$ cat config.mk
export PLATFORM = asap7
export DESIGN_NAME = pc_fetch_unit
export DESIGN_NICKNAME = d
export VERILOG_FILES = /design/src/rtl/fetch_pkg.sv /design/src/rtl/next_pc_calc.sv /design/src/rtl/pc_fetch_unit.sv
export SDC_FILE = /design/constraint.sdc
export NUM_CORES = 1
export LEC_CHECK = 0
export BUFFER_PORTS_ARGS = -buffer_cell BUFx2_ASAP7_75t_R
export CAP_MARGIN = 15
export CELL_PAD_IN_SITES_DETAIL_PLACEMENT = 0
export CELL_PAD_IN_SITES_GLOBAL_PLACEMENT = 1
export CORE_MARGIN = 2
export CORE_UTILIZATION = 43
export CORNER = BC
export CTS_CLUSTER_DIAMETER = 5
export CTS_CLUSTER_SIZE = 8
export DETAILED_ROUTE_END_ITERATION = 6
export PLACE_DENSITY = 0.94
export SYNTH_ARGS = -nofsm -noshare
export SYNTH_HDL_FRONTEND = slang
export SYNTH_SLANG_ARGS = --single-unit
$ cat constraint.sdc
# times in ps, capacitances in fF
create_clock -name clk -period 414 [get_ports clk]
set_input_delay 20.7 -clock clk [delete_from_list [all_inputs] [get_ports clk]]
set_output_delay 20.7 -clock clk [all_outputs]
set_load 1 [all_outputs]
$ cat src/rtl/fetch_pkg.sv
// Shared types and constants for the instruction-fetch stage: FSM states,
// jumpSel encodings and the default reset PC.
package fetch_pkg;

   localparam logic [31:0] DEFAULT_RESET_PC = 32'h0000_0000;

   localparam logic [1:0] JSEL_SEQ = 2'b00;
   localparam logic [1:0] JSEL_BR  = 2'b01;
   localparam logic [1:0] JSEL_J   = 2'b10;
   localparam logic [1:0] JSEL_JR  = 2'b11;

   typedef enum logic [2:0] {
      ST_IDLE = 3'd0,
      ST_REQ  = 3'd1,
      ST_WAIT = 3'd2,
      ST_HOLD = 3'd3,
      ST_DROP = 3'd4
   } fetch_state_e;

endpackage

$ cat src/rtl/next_pc_calc.sv
// Combinational control-transfer target generator; every target is relative
// to the PC of the instruction currently delivered to decode.
module next_pc_calc
   import fetch_pkg::*;
(
   input  logic [31:0] pc_out,
   input  logic [1:0]  jump_sel,
   input  logic [31:0] branch_offset,
   input  logic [25:0] jump_index,
   input  logic [31:0] jr_target,
   output logic [31:0] target,
   output logic [31:0] pc_plus_four
);

   logic [31:0] branch_target;

   assign pc_plus_four  = pc_out + 32'd4;
   assign branch_target = pc_plus_four + {branch_offset[29:0], 2'b00};

   always_comb begin
      target = pc_plus_four;
      case (jump_sel)
         JSEL_SEQ: target = pc_plus_four;
         JSEL_BR:  target = branch_target;
         JSEL_J:   target = {pc_plus_four[31:28], jump_index, 2'b00};
         JSEL_JR:  target = jr_target;
         default:  target = pc_plus_four;
      endcase
   end

endmodule

$ cat src/rtl/pc_fetch_unit.sv
// MIPS instruction-fetch stage: PC register, imem request/response FSM and
// valid/ready hand-off to decode. Define FETCH_ALIGN_CHECK_EN to enable
// misaligned-redirect detection and PC alignment forcing.
module pc_fetch_unit
   import fetch_pkg::*;
#(
   parameter logic [31:0] RESET_PC = DEFAULT_RESET_PC,
   parameter int          ADDR_W   = 32
) (
   input  logic              clk,
   input  logic              rst_n,
   output logic              imemReq,
   output logic [ADDR_W-1:0] imemAddr,
   input  logic              imemGnt,
   input  logic              imemValid,
   input  logic [31:0]       imemData,
   output logic [31:0]       instrOut,
   output logic              instrValid,
   input  logic              instrReady,
   output logic [ADDR_W-1:0] pcOut,
   output logic [ADDR_W-1:0] pcPlusFour,
   input  logic              redirect,
   input  logic [1:0]        jumpSel,
   input  logic [31:0]       branchOffset,
   input  logic [25:0]       jumpIndex,
   input  logic [31:0]       jrTarget,
   output logic              misalignErr
);

   fetch_state_e      state_q, state_d;
   logic [ADDR_W-1:0] pc_q, pc_d;
   logic [ADDR_W-1:0] pc_out_q, pc_out_d;
   logic [31:0]       instr_q, instr_d;
   logic              valid_q, valid_d;
   logic [31:0]       target;
   logic [31:0]       load_pc;
   logic              take_redirect;

   next_pc_calc u_next_pc_calc (
      .pc_out        (pc_out_q),
      .jump_sel      (jumpSel),
      .branch_offset (branchOffset),
      .jump_index    (jumpIndex),
      .jr_target     (jrTarget),
      .target        (target),
      .pc_plus_four  (pcPlusFour)
   );

`ifdef FETCH_ALIGN_CHECK_EN
   logic misalign_q, misalign_d;

   assign load_pc    = {target[31:2], 2'b00};
   assign misalign_d = misalign_q | (take_redirect & (target[1:0] != 2'b00));

   always_ff @(posedge clk or negedge rst_n) begin
      if (!rst_n) misalign_q <= 1'b0;
      else        misalign_q <= misalign_d;
   end

   assign misalignErr = misalign_q;
`else
   assign load_pc     = target;
   assign misalignErr = 1'b0;
`endif

   // A redirect always wins; it also marks any response still in flight as stale.
   always_comb begin
      state_d       = state_q;
      pc_d          = pc_q;
      pc_out_d      = pc_out_q;
      instr_d       = instr_q;
      valid_d       = valid_q;
      take_redirect = 1'b0;
      case (state_q)
         ST_IDLE: state_d = ST_REQ;
         ST_REQ: begin
            if (redirect) begin
               take_redirect = 1'b1;
               pc_d          = load_pc;
               state_d       = imemGnt ? ST_DROP : ST_REQ;
            end else if (imemGnt) begin
               state_d = ST_WAIT;
            end
         end
         ST_WAIT: begin
            if (redirect) begin
               take_redirect = 1'b1;
               pc_d          = load_pc;
               state_d       = imemValid ? ST_REQ : ST_DROP;
            end else if (imemValid) begin
               instr_d  = imemData;
               pc_out_d = pc_q;
               valid_d  = 1'b1;
               state_d  = ST_HOLD;
            end
         end
         ST_DROP: begin
            if (redirect) begin
               take_redirect = 1'b1;
               pc_d          = load_pc;
            end
            if (imemValid) state_d = ST_REQ;
         end
         ST_HOLD: begin
            if (redirect) begin
               take_redirect = 1'b1;
               valid_d       = 1'b0;
               pc_d          = load_pc;
               state_d       = ST_REQ;
            end else if (instrReady) begin
               valid_d = 1'b0;
               pc_d    = pcPlusFour;
               state_d = ST_REQ;
            end
         end
         default: state_d = ST_IDLE;
      endcase
   end

   always_ff @(posedge clk or negedge rst_n) begin
      if (!rst_n) begin
         state_q  <= ST_IDLE;
         pc_q     <= RESET_PC;
         pc_out_q <= RESET_PC;
         instr_q  <= 32'h0;
         valid_q  <= 1'b0;
      end else begin
         state_q  <= state_d;
         pc_q     <= pc_d;
         pc_out_q <= pc_out_d;
         instr_q  <= instr_d;
         valid_q  <= valid_d;
      end
   end

   assign imemReq    = (state_q == ST_REQ);
   assign imemAddr   = pc_q;
   assign instrOut   = instr_q;
   assign instrValid = valid_q;
   assign pcOut      = pc_out_q;

endmodule

# Word level (Yosys, flattened, before mapping)
# Cells that the tools add are included.
# op_classes
add_sub_neg	2
eq_ne	14
mux	20
n_bitwise	1
reduce_logical	9
# op_table
operator	count
$pmux 32 s4	1
$mux 32	3
$pmux 32 s2	1
$add 32x3->32 const B	1
$add 32x32->32	1
$mux 3	9
$pmux 3 s5	1
$reduce_and 4->1	2
$eq 3x2->1 const B	2
$ne 2x2->1 const B	3
$ne 3x3->1 const B	2
$reduce_and 3->1	2
$eq 2x2->1 const B	2
$mux 1	4
$reduce_bool 2->1	2
$eq 3x1->1 const B	1
$eq 3x3->1 const B	1
$logic_not 3->1	1
$ne 3x1->1 const B	1
$reduce_or 3->1	1
$eq 2x1->1 const B	1
$logic_not 2->1	1
$ne 2x1->1 const B	1
$pmux 1 s2	1
$not 1->1	1
# totals
reg_bits	100
inputBits	130
wordCells	51

# Logic depth before layout (Yosys ltp)
# Gate-level depths: netlist of the first run.
# logic_depth
depth_word	5
depth_mapped	15

# By module
# A second synthesis of the first run with hierarchy kept.
# unflattened
cells_unflattened	1058
area_unflattened_um2	134.296
# by_module_without_submodules
mod	instances	cells_per_inst	area_each_um2
pc_fetch_unit	1	491	71.923
next_pc_calc	1	567	62.373

# Worst setup path after synthesis of the first run
# OpenSTA, ideal clock, no wires.
# synth_timing
path_type	reg-to-reg
startpoint	register pc_out_q[3], in the netlist pcOut[3]
endpoint	register pc_q[25], in the netlist imemAddr[25]
setup_time_ps	14.9
arrival_time_ps	351.3
required_ps	399.1
path_slack_ps	47.8
path_stages_with_launch	15
path_buffers	1
period_less_slack_ps	366.2
path_cell_list	DFFASRHQNx1 -> BUFx2 -> NOR2x1 -> XNOR2x2 -> FAx1 -> AOI211x1 -> OR3x1 -> OAI22x1 -> OA211x2 -> OAI21x1 -> AO221x1 -> AO221x1 -> XNOR2x2 -> AND4x1 -> AO221x1
# synth_via
elab_chain_cells	5
# synth_lines
item	line_no	source
start: declaration	pc_fetch_unit.sv:32	logic [ADDR_W-1:0] pc_out_q, pc_out_d;
start signal: assignment	pc_fetch_unit.sv:130	pc_out_q <= pc_out_d;
$add 32x3->32 *	next_pc_calc.sv:17	assign pc_plus_four = pc_out + 32'd4;
via pcPlusFour[4]	pc_fetch_unit.sv:21	output logic [ADDR_W-1:0] pcPlusFour,
$add 32x32->32 *	next_pc_calc.sv:18	assign branch_target = pc_plus_four + {branch_offset[29:0], 2'b00};
$pmux 32 s4 *	next_pc_calc.sv:22	case (jump_sel)
$mux 32, on equally long branches	n/a	
$pmux 32 s2 *	pc_fetch_unit.sv:74	case (state_q)
end signal: assignment	pc_fetch_unit.sv:129	pc_q <= pc_d;
end: declaration	pc_fetch_unit.sv:31	logic [ADDR_W-1:0] pc_q, pc_d;
# Mark *: on every way through the listed nets, which the timed path passes. The rest lies on a longest branch. The select of a mux whose other input is x is not followed.
# A chain may end at the register's enable or synchronous reset.

# Worst setup path in the final report of the first run
# layout_timing
startpoint	register pc_out_q[9], in the netlist pcOut[9]
endpoint	register pc_q[25], in the netlist imemAddr[25]
# layout_via
elab_chain_cells	5
# layout_lines
item	line_no
$add 32x3->32 *	next_pc_calc.sv:17
$add 32x32->32	next_pc_calc.sv:18
$pmux 32 s4	next_pc_calc.sv:22
$mux 32, on equally long branches	n/a
$pmux 32 s2 *	pc_fetch_unit.sv:74
# Mark *: on every way between the ends. The rest lies on a longest branch, timed or not. The select of a mux whose other input is x is not followed.

==> results of run 1 <==
## cells in the final DEF, fill, tap and decap left out, types with 19 or more instances in the layout
| cell type | instances |
|---|---|
| DFFASRHQNx1_ASAP7_75t_R | 100 |
| OAI21x1_ASAP7_75t_R | 20 |
| AND3x1_ASAP7_75t_R | 30 |
| OA211x2_ASAP7_75t_R | 36 |
| NAND2x1_ASAP7_75t_R | 82 |
| AND2x2_ASAP7_75t_R | 70 |
| AO21x1_ASAP7_75t_R | 132 |
| BUFx3_ASAP7_75t_R | 24 |
| OR3x1_ASAP7_75t_R | 34 |
| INVx1_ASAP7_75t_R | 140 |
| NOR2x1_ASAP7_75t_R | 24 |
| BUFx2_ASAP7_75t_R | 331 |
| OR2x2_ASAP7_75t_R | 35 |
| AO221x1_ASAP7_75t_R | 27 |
| AOI21x1_ASAP7_75t_R | 19 |
| TIEHIx1_ASAP7_75t_R | 100 |
| XNOR2x2_ASAP7_75t_R | 56 |
| OA21x2_ASAP7_75t_R | 84 |
## flip-flops by register name, summed over array words and instances, names as in the netlist
name and flops:
pcOut 32, instrValid 1, imemAddr 32, state_q 3, instrOut 32
## cells by family (layout without fill, tap and decap cells)
logic type               Yosys count  in the layout  share of synthesized area (%)
flip-flops                       100            100                           28.1
adder cells (fa/ha/maj)            9              9                          0.928
AND/OR/NAND/NOR                  329            329                           22.6
AO/OA/AOI/OAI                    376            376                           31.3
buffers and inverters            214            512                           8.77
other                              2            101                         0.0648
XOR/XNOR                          70             70                           8.32
## area by class of cell
cell class | count | area share (%)
Clock buffer | 9 | 0.551
Clock inverter | 7 | 1.10
Inverter | 140 | 3.67
Multi-Input combinational cell | 784 | 51.2
Sequential cell | 100 | 22.7
Tap cell | 130 | 2.27
Tie cell | 101 | 2.65
Timing Repair Buffer | 356 | 15.8
## final timing paths
path	to	depth (start not counted)	slack [ps]
worst max-delay path	imemAddr[25]	12	12
worst min-delay path	state_q[1]	3	3
worst max register to register	imemAddr[25]	12	12
worst min register to register	instrValid	1	39
max in group asynchronous	pcOut[19]	4	360
min in group asynchronous	instrOut[23]	4	11
## stage by stage
| stage | hold WS, ps | cell area [um2] | utilization, % |
|---|---|---|---|
| final | 2.87 | 167 | 53.8 |
| after global routing | 1.46 | 167 | 53.8 |
| after floorplan | 3.80 | 139 | - |
| after detailed placement | 34.3 | 158 | 51.1 |
| after CTS | 0.538 | 167 | 53.7 |
| after global placement | 34.2 | 158 | 51.1 |
## power by group through the flow
| stage | Combinational [W] | Clock, W | Sequential [W] |
|---|---|---|---|
| 6_report | 0.00237 | 0.000238 | 0.000781 |
| 4_1_cts | 0.00236 | 0.000240 | 0.000779 |
| 3_3_place_gp | 0.00232 | 0 | 0.000787 |
| 5_1_grt | 0.00246 | 0.000249 | 0.000793 |
| 2_1_floorplan | 0.00187 | 0 | 0.000733 |
| 3_5_place_dp | 0.00234 | 0 | 0.000790 |
## repair_timing
| item | 4_1_cts | 5_1_grt |
|---|---|---|
| endpoints found under the hold margin | 60 | 8 |
| endpoints found under the setup margin | 0 | 0 |
| hold buffers | 73 | 1 |
## critical path: stages (launching register included)
cell                     delay, ps
DFFASRHQNx1_ASAP7_75t_R         66
OR4x1_ASAP7_75t_R               52
NOR3x1_ASAP7_75t_R              33
BUFx3_ASAP7_75t_R               24
AO21x1_ASAP7_75t_R              23
AND4x1_ASAP7_75t_R              34
OA21x2_ASAP7_75t_R              20
OA21x2_ASAP7_75t_R              17
AO221x1_ASAP7_75t_R             24
AO221x1_ASAP7_75t_R             29
XNOR2x2_ASAP7_75t_R             25
AND4x1_ASAP7_75t_R              21
AO221x1_ASAP7_75t_R             15
## layer usage
| metal | GRT usage (%) | wire length, um |
|---|---|---|
| M2 | 22.2 | 1450 |
| M3 | 21.1 | 2030 |
| M4 | 4.31 | 558 |
| M5 | 3.46 | 225 |
| M6 | 0 | 0 |
| M7 | 0 | 0 |
==> reports/metrics.csv, run 1 <==
metric,value,unit
initial_utilization,43.6,%
cp_max_fo,8,
gp_congestion,0.604,
cts_made_buffers,9,
post_drt_wl_per_cell,2.62,um
post_synth_inst_count,1100,
final_min_period_over_clock_period,97.0,%
max-vdd-ir-drop,4.23,mV
layout-drive-gt1-share,47.0,%
first_global_vias,11000,
detail-route-antenna-nets,0,
drt_drc_violations_left,0,
synth_top_area_cell,DFFASRHQNx1_ASAP7_75t_R,
yosys.cell_types.count,46,
setup_slack_after_placement,21.8,ps
drt-initial-drc-count,276,
drtPass1Iterations,4,
cts_tree,done,
global_route.overflow_total,0,
cellLeakagePower,91.0,nW
post_layout_nonfiller_instances,1627,
placementRows,65,
grt_pass1_wl,6.28,mm
power.net_switching,0.00147,W
track_usage,10.5,%
timing.hold.worst.class,input pin to register,
drt-vias-per-instance,7.56,
crit_start,pcOut[9],
yosys-top-cells-area,"DFFASRHQNx1_ASAP7_75t_R, AO21x1_ASAP7_75t_R, XNOR2x2_ASAP7_75t_R",
fin_skew,5.90,ps
setup_violations,0,
fillers,1647,
hold_path.startpoint,redirect,
critical_path_required,455,ps
cell_internal_pwr,0.00191,W
multi_input_area,85.3,um2
postLayoutSetupSlackWorst,12.2,ps
dp.cells,1537,
final_stage_net_count,1623,
powerDensity,20300,nW/um2
placeableCoreArea,310,um2
worst_pin_slew,179,ps
dp_hpwl,3.29,mm
worst_slew_margin_rel,44.0,%
power_switching_share,43.5,%
cts_setup_buffers,0,
clock-sinks,100,
power.combinational.fraction,69.9,%
timing.final.crit_period,402,ps
dieHeight,21.7,um
crit_type,register to register,
worstSetupStartpointType,register,
cts_resized,0,
synthMostInstantiatedCell,INVx1_ASAP7_75t_R,
clock.fmax,2.49,GHz
die-area,472,um2
fp.dieW,21.7,um
seqPwrFrac,23.1,%
cts_buffer_depth,2,
hold_viol_final,0,
worst_r2r_startpoint,pcOut[9],
pwr-share-clk,7.0,%
dr_total_vias,12300,
drv_slew,0,
post_synth_most_frequent_cells,"INVx1_ASAP7_75t_R, AO21x1_ASAP7_75t_R, DFFASRHQNx1_ASAP7_75t_R",
area_delta_synth_final,23.3,%
synth-async-reset-ratio,100,%
wirelength,4.26,mm
area.sequential,37.9,um2
pwr_total,0.00339,W
max_cap_violations,0,
synth.top_cell.area_share,28.1,%
yosys_most_used_dff,DFFASRHQNx1_ASAP7_75t_R,
setup_total_negative_slack,0,ps
worst-endpoint-arrival,443,ps
design.portCount,261,
outcome,completed,
cts.clk_slew.worst_paths,27,ps
placement.io_buffers,257,
post_synth_instance_area,135,um2
synth.yosys.warnings,1,
ys_seq_area_share,28.1,%
insertion_delay,55,ps
synthesis.area_per_instance,0.123,um2
grt_max_degree,48,
cts_root_buf,BUFx4_ASAP7_75t_R,
clock_tree.htree_level_count,3,
rsz0062_at_grt,no,
n_antenna_cell,0,
end_kind,register,
ys_ff_latch,100,
Note: power is estimated with default switching activity, not from simulation.
==> run 2, diff against run 1 <==
--- a/config.mk
+++ b/config.mk
@@ -10,12 +10,13 @@
 export CELL_PAD_IN_SITES_DETAIL_PLACEMENT = 0
 export CELL_PAD_IN_SITES_GLOBAL_PLACEMENT = 1
 export CORE_MARGIN = 2
-export CORE_UTILIZATION = 43
+export CORE_UTILIZATION = 46
 export CORNER = BC
 export CTS_CLUSTER_DIAMETER = 5
 export CTS_CLUSTER_SIZE = 8
 export DETAILED_ROUTE_END_ITERATION = 6
-export PLACE_DENSITY = 0.94
+export PLACE_DENSITY = 0.95
 export SYNTH_ARGS = -nofsm -noshare
 export SYNTH_HDL_FRONTEND = slang
 export SYNTH_SLANG_ARGS = --single-unit
+export TNS_END_PERCENT = 100
==> constraint.sdc (replaced) <==
# times in ps, capacitances in fF
create_clock -name clk -period 490 [get_ports clk]
set_input_delay 24.5 -clock clk [delete_from_list [all_inputs] [get_ports clk]]
set_output_delay 24.5 -clock clk [all_outputs]
set_load 1 [all_outputs]
==> reports/metrics.csv, run 2 (same netlist as run 1, synthesis figures left out) <==
metric,value,unit
track_usage,10.6,%
critical_path_required,531,ps
first_global_vias,10800,
cts_resized,0,
multi_input_area,85.3,um2
worst_r2r_startpoint,pcOut[2],
fin_hold_ws,3.05,ps
route.m3.wl,1.98,mm
fillers,1585,
global_route.overflow_total,0,
cts_made_buffers,9,
r2r_slack,54,ps
detail-route-antenna-nets,0,
fp.dieW,21.1,um
whs_endpoint,state_q[2],
n_antenna_cell,0,
worst-endpoint-arrival,477,ps
max_cap_violations,0,
setup_violations,0,
holdBufCountCts,37,
dp_hpwl,3.17,mm
area.sequential,37.9,um2
worst_slew_margin_rel,31.8,%
drt-initial-drc-count,240,
final_stage_net_count,1581,
timing.final.crit_period,436,ps
dr_total_vias,12100,
design.portCount,261,
worst_stage_delay_on_the_critical_path,73,ps
path_cells,"OR4x2, NOR3x1, AO21x1, AO221x1, OA21x2, OA21x2, AO221x1, AO221x1, XNOR2x2, AND4x1, AO221x1",
worst_pin_slew,218,ps
powerDensity,17400,nW/um2
crit_start,pcOut[2],
crit_type,register to register,
die-area,447,um2
mostFrequentLayoutCell,BUFx2_ASAP7_75t_R,
timing.hold.worst.class,input pin to register,
hold_viol_final,0,
placementRows,62,
layout-drive-gt1-share,45.4,%
drt_drc_violations_left,0,
drtPass1Iterations,4,
worst_path_most_repeated_cell,AO221x1_ASAP7_75t_R,
placement.io_buffers,257,
post_drt_wl_per_cell,2.60,um
top_layer_used,M6,
grt_max_degree,64,
wirelength,4.11,mm
max-vdd-ir-drop,4.77,mV
final_util,57.1,%
end_kind,register,
rsz0062_at_grt,no,
setup_total_negative_slack,0,ps
cts_root_buf,BUFx4_ASAP7_75t_R,
cp_max_fo,13,
worstSetupStartpointType,register,
cts_tree,done,
dieHeight,21.1,um
wl_m2,1.36,mm
fin_skew,7.67,ps
drv_slew,0,
hold_path_depth,3,
m4WireLength,549,um
gp_congestion,0.603,
timing.critical_path.slowest_stage_cell,DFFASRHQNx1_ASAP7_75t_R,
drt-vias-per-instance,7.68,
cts_buffer_depth,2,
hold_path.startpoint,redirect,
area_delta_synth_final,20.7,%
r2r-end,imemAddr[25],
insertion_delay,57,ps
cts.clk_slew.worst_paths,37,ps
mostFrequentLayoutCells,"BUFx2_ASAP7_75t_R, INVx1_ASAP7_75t_R, AO21x1_ASAP7_75t_R, DFFASRHQNx1_ASAP7_75t_R, TIEHIx1_ASAP7_75t_R",
clock_tree.htree_level_count,3,
outcome,completed,
pwr_total,0.00283,W
clock.fmax,2.29,GHz
cellLeakagePower,88.5,nW
final_min_period_over_clock_period,89.0,%
initial_utilization,47.3,%
placeableCoreArea,286,um2
clock-sinks,100,
grt_pass1_wl,6.07,mm
reg2regPathDepth,11,
cts_setup_buffers,0,
-- run 2: worst max-delay path, delay by kind of cell, from the launching register on --
family / cells / cell delay (ps)
AND/OR/NAND/NOR: 3 / 131
flip-flops: 1 / 73
XOR/XNOR: 1 / 25
AO/OA/AOI/OAI: 7 / 183
-- run 2: power breakdown --
group / switching, W / leakage [nW] / internal, W / total (W)
Clock: 0.000142 / 1.54 / 0.0000634 / 0.000205
Combinational: 0.000931 / 75.5 / 0.00102 / 0.00195
Sequential: 0.000161 / 11.4 / 0.000520 / 0.000681
Total: 0.00123 / 88.5 / 0.00160 / 0.00283
-- run 2: per-stage QoR --
step | instances | instance area (um2) | worst slack (ps)
after floorplan | 1199 | 139 | 124
final | 1579 | 163 | 53.8
after detailed placement | 1514 | 157 | 67.6
after global placement | 1514 | 157 | 70.2
after CTS | 1567 | 162 | 62.6
after global routing | 1579 | 163 | 46.7
-- run 2: cell type report --
| cell class | count | share of cell area, % |
|---|---|---|
| repair buffers | 314 | 14.2 |
| clock buffers | 9 | 0.563 |
| well taps | 124 | 2.22 |
| inverters | 140 | 3.75 |
| clock inverters | 7 | 1.06 |
| tie cells | 101 | 2.71 |
| multi-input cells | 784 | 52.3 |
| flip-flops and latches | 100 | 23.2 |
-- run 2: worst max-delay path by stage --
stage	endpoint	slack [ps]	cells past startpoint
3_5_place_dp	imemAddr[25]	68	11
4_1_cts	imemAddr[25]	63	11
5_1_grt	imemAddr[25]	47	11
6_report	imemAddr[25]	54	11
3_3_place_gp	imemAddr[25]	70	11
2_1_floorplan	imemAddr[25]	124	14
-- run 2: per-layer routing --
| layer | GRT usage [%] | vias up |
|---|---|---|
| M5 | 3.62 | 2 |
| M6 | 0 | 0 |
| M7 | 0 | - |
| M4 | 4.39 | 203 |
| M3 | 21.6 | 954 |
| M1 | - | 4393 |
| M2 | 22.0 | 6579 |
==> run 3, diff against run 2 <==
--- a/config.mk
+++ b/config.mk
@@ -15,6 +15,7 @@
 export CTS_CLUSTER_DIAMETER = 5
 export CTS_CLUSTER_SIZE = 8
 export DETAILED_ROUTE_END_ITERATION = 6
+export MAX_ROUTING_LAYER = M5
 export PLACE_DENSITY = 0.95
 export SYNTH_ARGS = -nofsm -noshare
 export SYNTH_HDL_FRONTEND = slang
==> reports/metrics.csv, run 3 (same netlist as run 1, synthesis figures left out) <==
metric,value,unit
n_antenna_cell,0,
post_drt_wl_per_cell,2.57,um
power.combinational.fraction,68.7,%
timing.critical_path.depth,11,
m4WireLength,497,um
cts_buffer_depth,2,
hold_viol_final,0,
detail-route-antenna-nets,0,
post-route-cell-area,163,um2
clock_tree.htree_level_count,3,
clock.fmax,2.32,GHz
design.portCount,261,
dp_hpwl,3.15,mm
initial_utilization,47.3,%
worst_slew_margin_rel,31.0,%
powerDensity,17300,nW/um2
cellLeakagePower,88.4,nW
worst_stage_delay_on_the_critical_path,73,ps
worst_pin_slew,221,ps
cts_setup_buffers,0,
placementRows,62,
dieHeight,21.1,um
critical_path_required,531,ps
area.sequential,37.9,um2
timing.final.crit_period,431,ps
pwr-share-clk,7.2,%
grt_pass1_wl,6.03,mm
track_usage,13.8,%
largest_delay_share_family_worst_path,compound AO/OA/AOI/OAI gates,
wirelength,4.07,mm
drt-initial-drc-count,235,
gp_congestion,0.681,
route.m3.wl,1.92,mm
fin_skew,5.73,ps
mostFrequentLayoutCells,"BUFx2_ASAP7_75t_R, INVx1_ASAP7_75t_R, AO21x1_ASAP7_75t_R, DFFASRHQNx1_ASAP7_75t_R, TIEHIx1_ASAP7_75t_R",
detailed_place.area,157,um2
global_route.overflow_total,0,
worst_path_most_repeated_cell,AO221x1_ASAP7_75t_R,
cts_made_buffers,9,
end_kind,register,
layout-drive-gt1-share,45.5,%
outcome,completed,
power.net_switching,0.00123,W
drtPass1Iterations,4,
mostFrequentLayoutCell,BUFx2_ASAP7_75t_R,
first_global_vias,10500,
seqPwrFrac,24.1,%
dr_total_vias,12000,
cts.clk_slew.worst_paths,29,ps
setup_total_negative_slack,0,ps
final_stage_net_count,1582,
drt_drc_violations_left,0,
drt-vias-per-instance,7.58,
holdBufCountCts,37,
wl_m2,1.39,mm
crit_type,register to register,
rsz0062_at_grt,no,
cts_resized,0,
placement.io_buffers,257,
reg2regPathDepth,11,
cts_root_buf,BUFx4_ASAP7_75t_R,
area_delta_synth_final,20.7,%
fp.dieW,21.1,um
placeableCoreArea,286,um2
fillers,1557,
power_switching_share,43.4,%
path_cells,"OR4x2, NOR3x1, AO21x1, AO221x1, OA21x2, OA21x2, AO221x1, AO221x1, XNOR2x2, AND4x1, AO221x1",
timing.critical_path.buf_inv,0,
drv_slew,0,
insertion_delay,54,ps
worst-endpoint-arrival,472,ps
max-vdd-ir-drop,4.63,mV
clock-sinks,100,
die-area,447,um2
final_min_period_over_clock_period,88.0,%
cell_internal_pwr,0.00160,W
worstSetupStartpointType,register,
setup_violations,0,
hold_path_depth,4,
cp_max_fo,13,
timing.critical_path.slowest_stage_cell,DFFASRHQNx1_ASAP7_75t_R,
timing.hold.worst.class,input pin to register,
max_cap_violations,0,
grt_max_degree,65,
cts_tree,done,
multi_input_area,85.3,um2
[run 3: path summary, 6_finish.rpt]
kind,slack (ps),start,end
worst max-delay path,59,pcOut[2],imemAddr[25]
worst min-delay path,5,imemData[29],instrOut[29]
worst max register to register,59,pcOut[2],imemAddr[25]
worst min register to register,39,instrValid,instrValid
max in group asynchronous,380,rst_n,pcOut[17]
min in group asynchronous,8,rst_n,instrOut[18]
[run 3: per-layer routing]
layer	track usage [%]	part of all wire, %
M2	22.5	34
M3	20.9	47
M4	3.98	12
M5	4.43	6.4
M6	-	0
M7	-	0
[run 3: stage by stage]
step / total power (W) / hold WS, ps / std cells / util (%) / setup slack [ps]
floorplan: 0.00220 / 7.60 / 1199 / - / 124
global placement: 0.00260 / 38.5 / 1514 / 54.9 / 69.9
detailed placement: 0.00262 / 38.9 / 1514 / 54.9 / 66.7
CTS: 0.00283 / 0.762 / 1567 / 56.8 / 61.3
global route: 0.00293 / 1.58 / 1580 / 57.1 / 48.3
finish: 0.00283 / 4.59 / 1580 / 57.1 / 58.6
[run 3: power by group through the flow]
stage,Sequential (W),Clock [W],Combinational [W]
after floorplan,0.000619,0,0.00158
after global placement,0.000686,0,0.00192
after detailed placement,0.000689,0,0.00193
after CTS,0.000680,0.000207,0.00194
after global routing,0.000691,0.000215,0.00203
final,0.000681,0.000205,0.00194
[run 3: area by class of cell]
| type | count | area share [%] |
|---|---|---|
| clock buffer | 9 | 0.563 |
| clock inverter | 7 | 1.06 |
| inverter | 140 | 3.75 |
| multi-input combinational | 784 | 52.3 |
| sequential | 100 | 23.2 |
| tap | 124 | 2.22 |
| tie | 101 | 2.71 |
| timing repair buffer | 315 | 14.2 |
[run 3: worst register-to-register path: cells and delay by family (launching register included)]
kind | cells | stage delay (ps)
AOI/OAI and AO/OA | 7 | 186
and+or+nand+nor | 3 | 135
DFF | 1 | 73
xor gates and xnor gates | 1 | 25
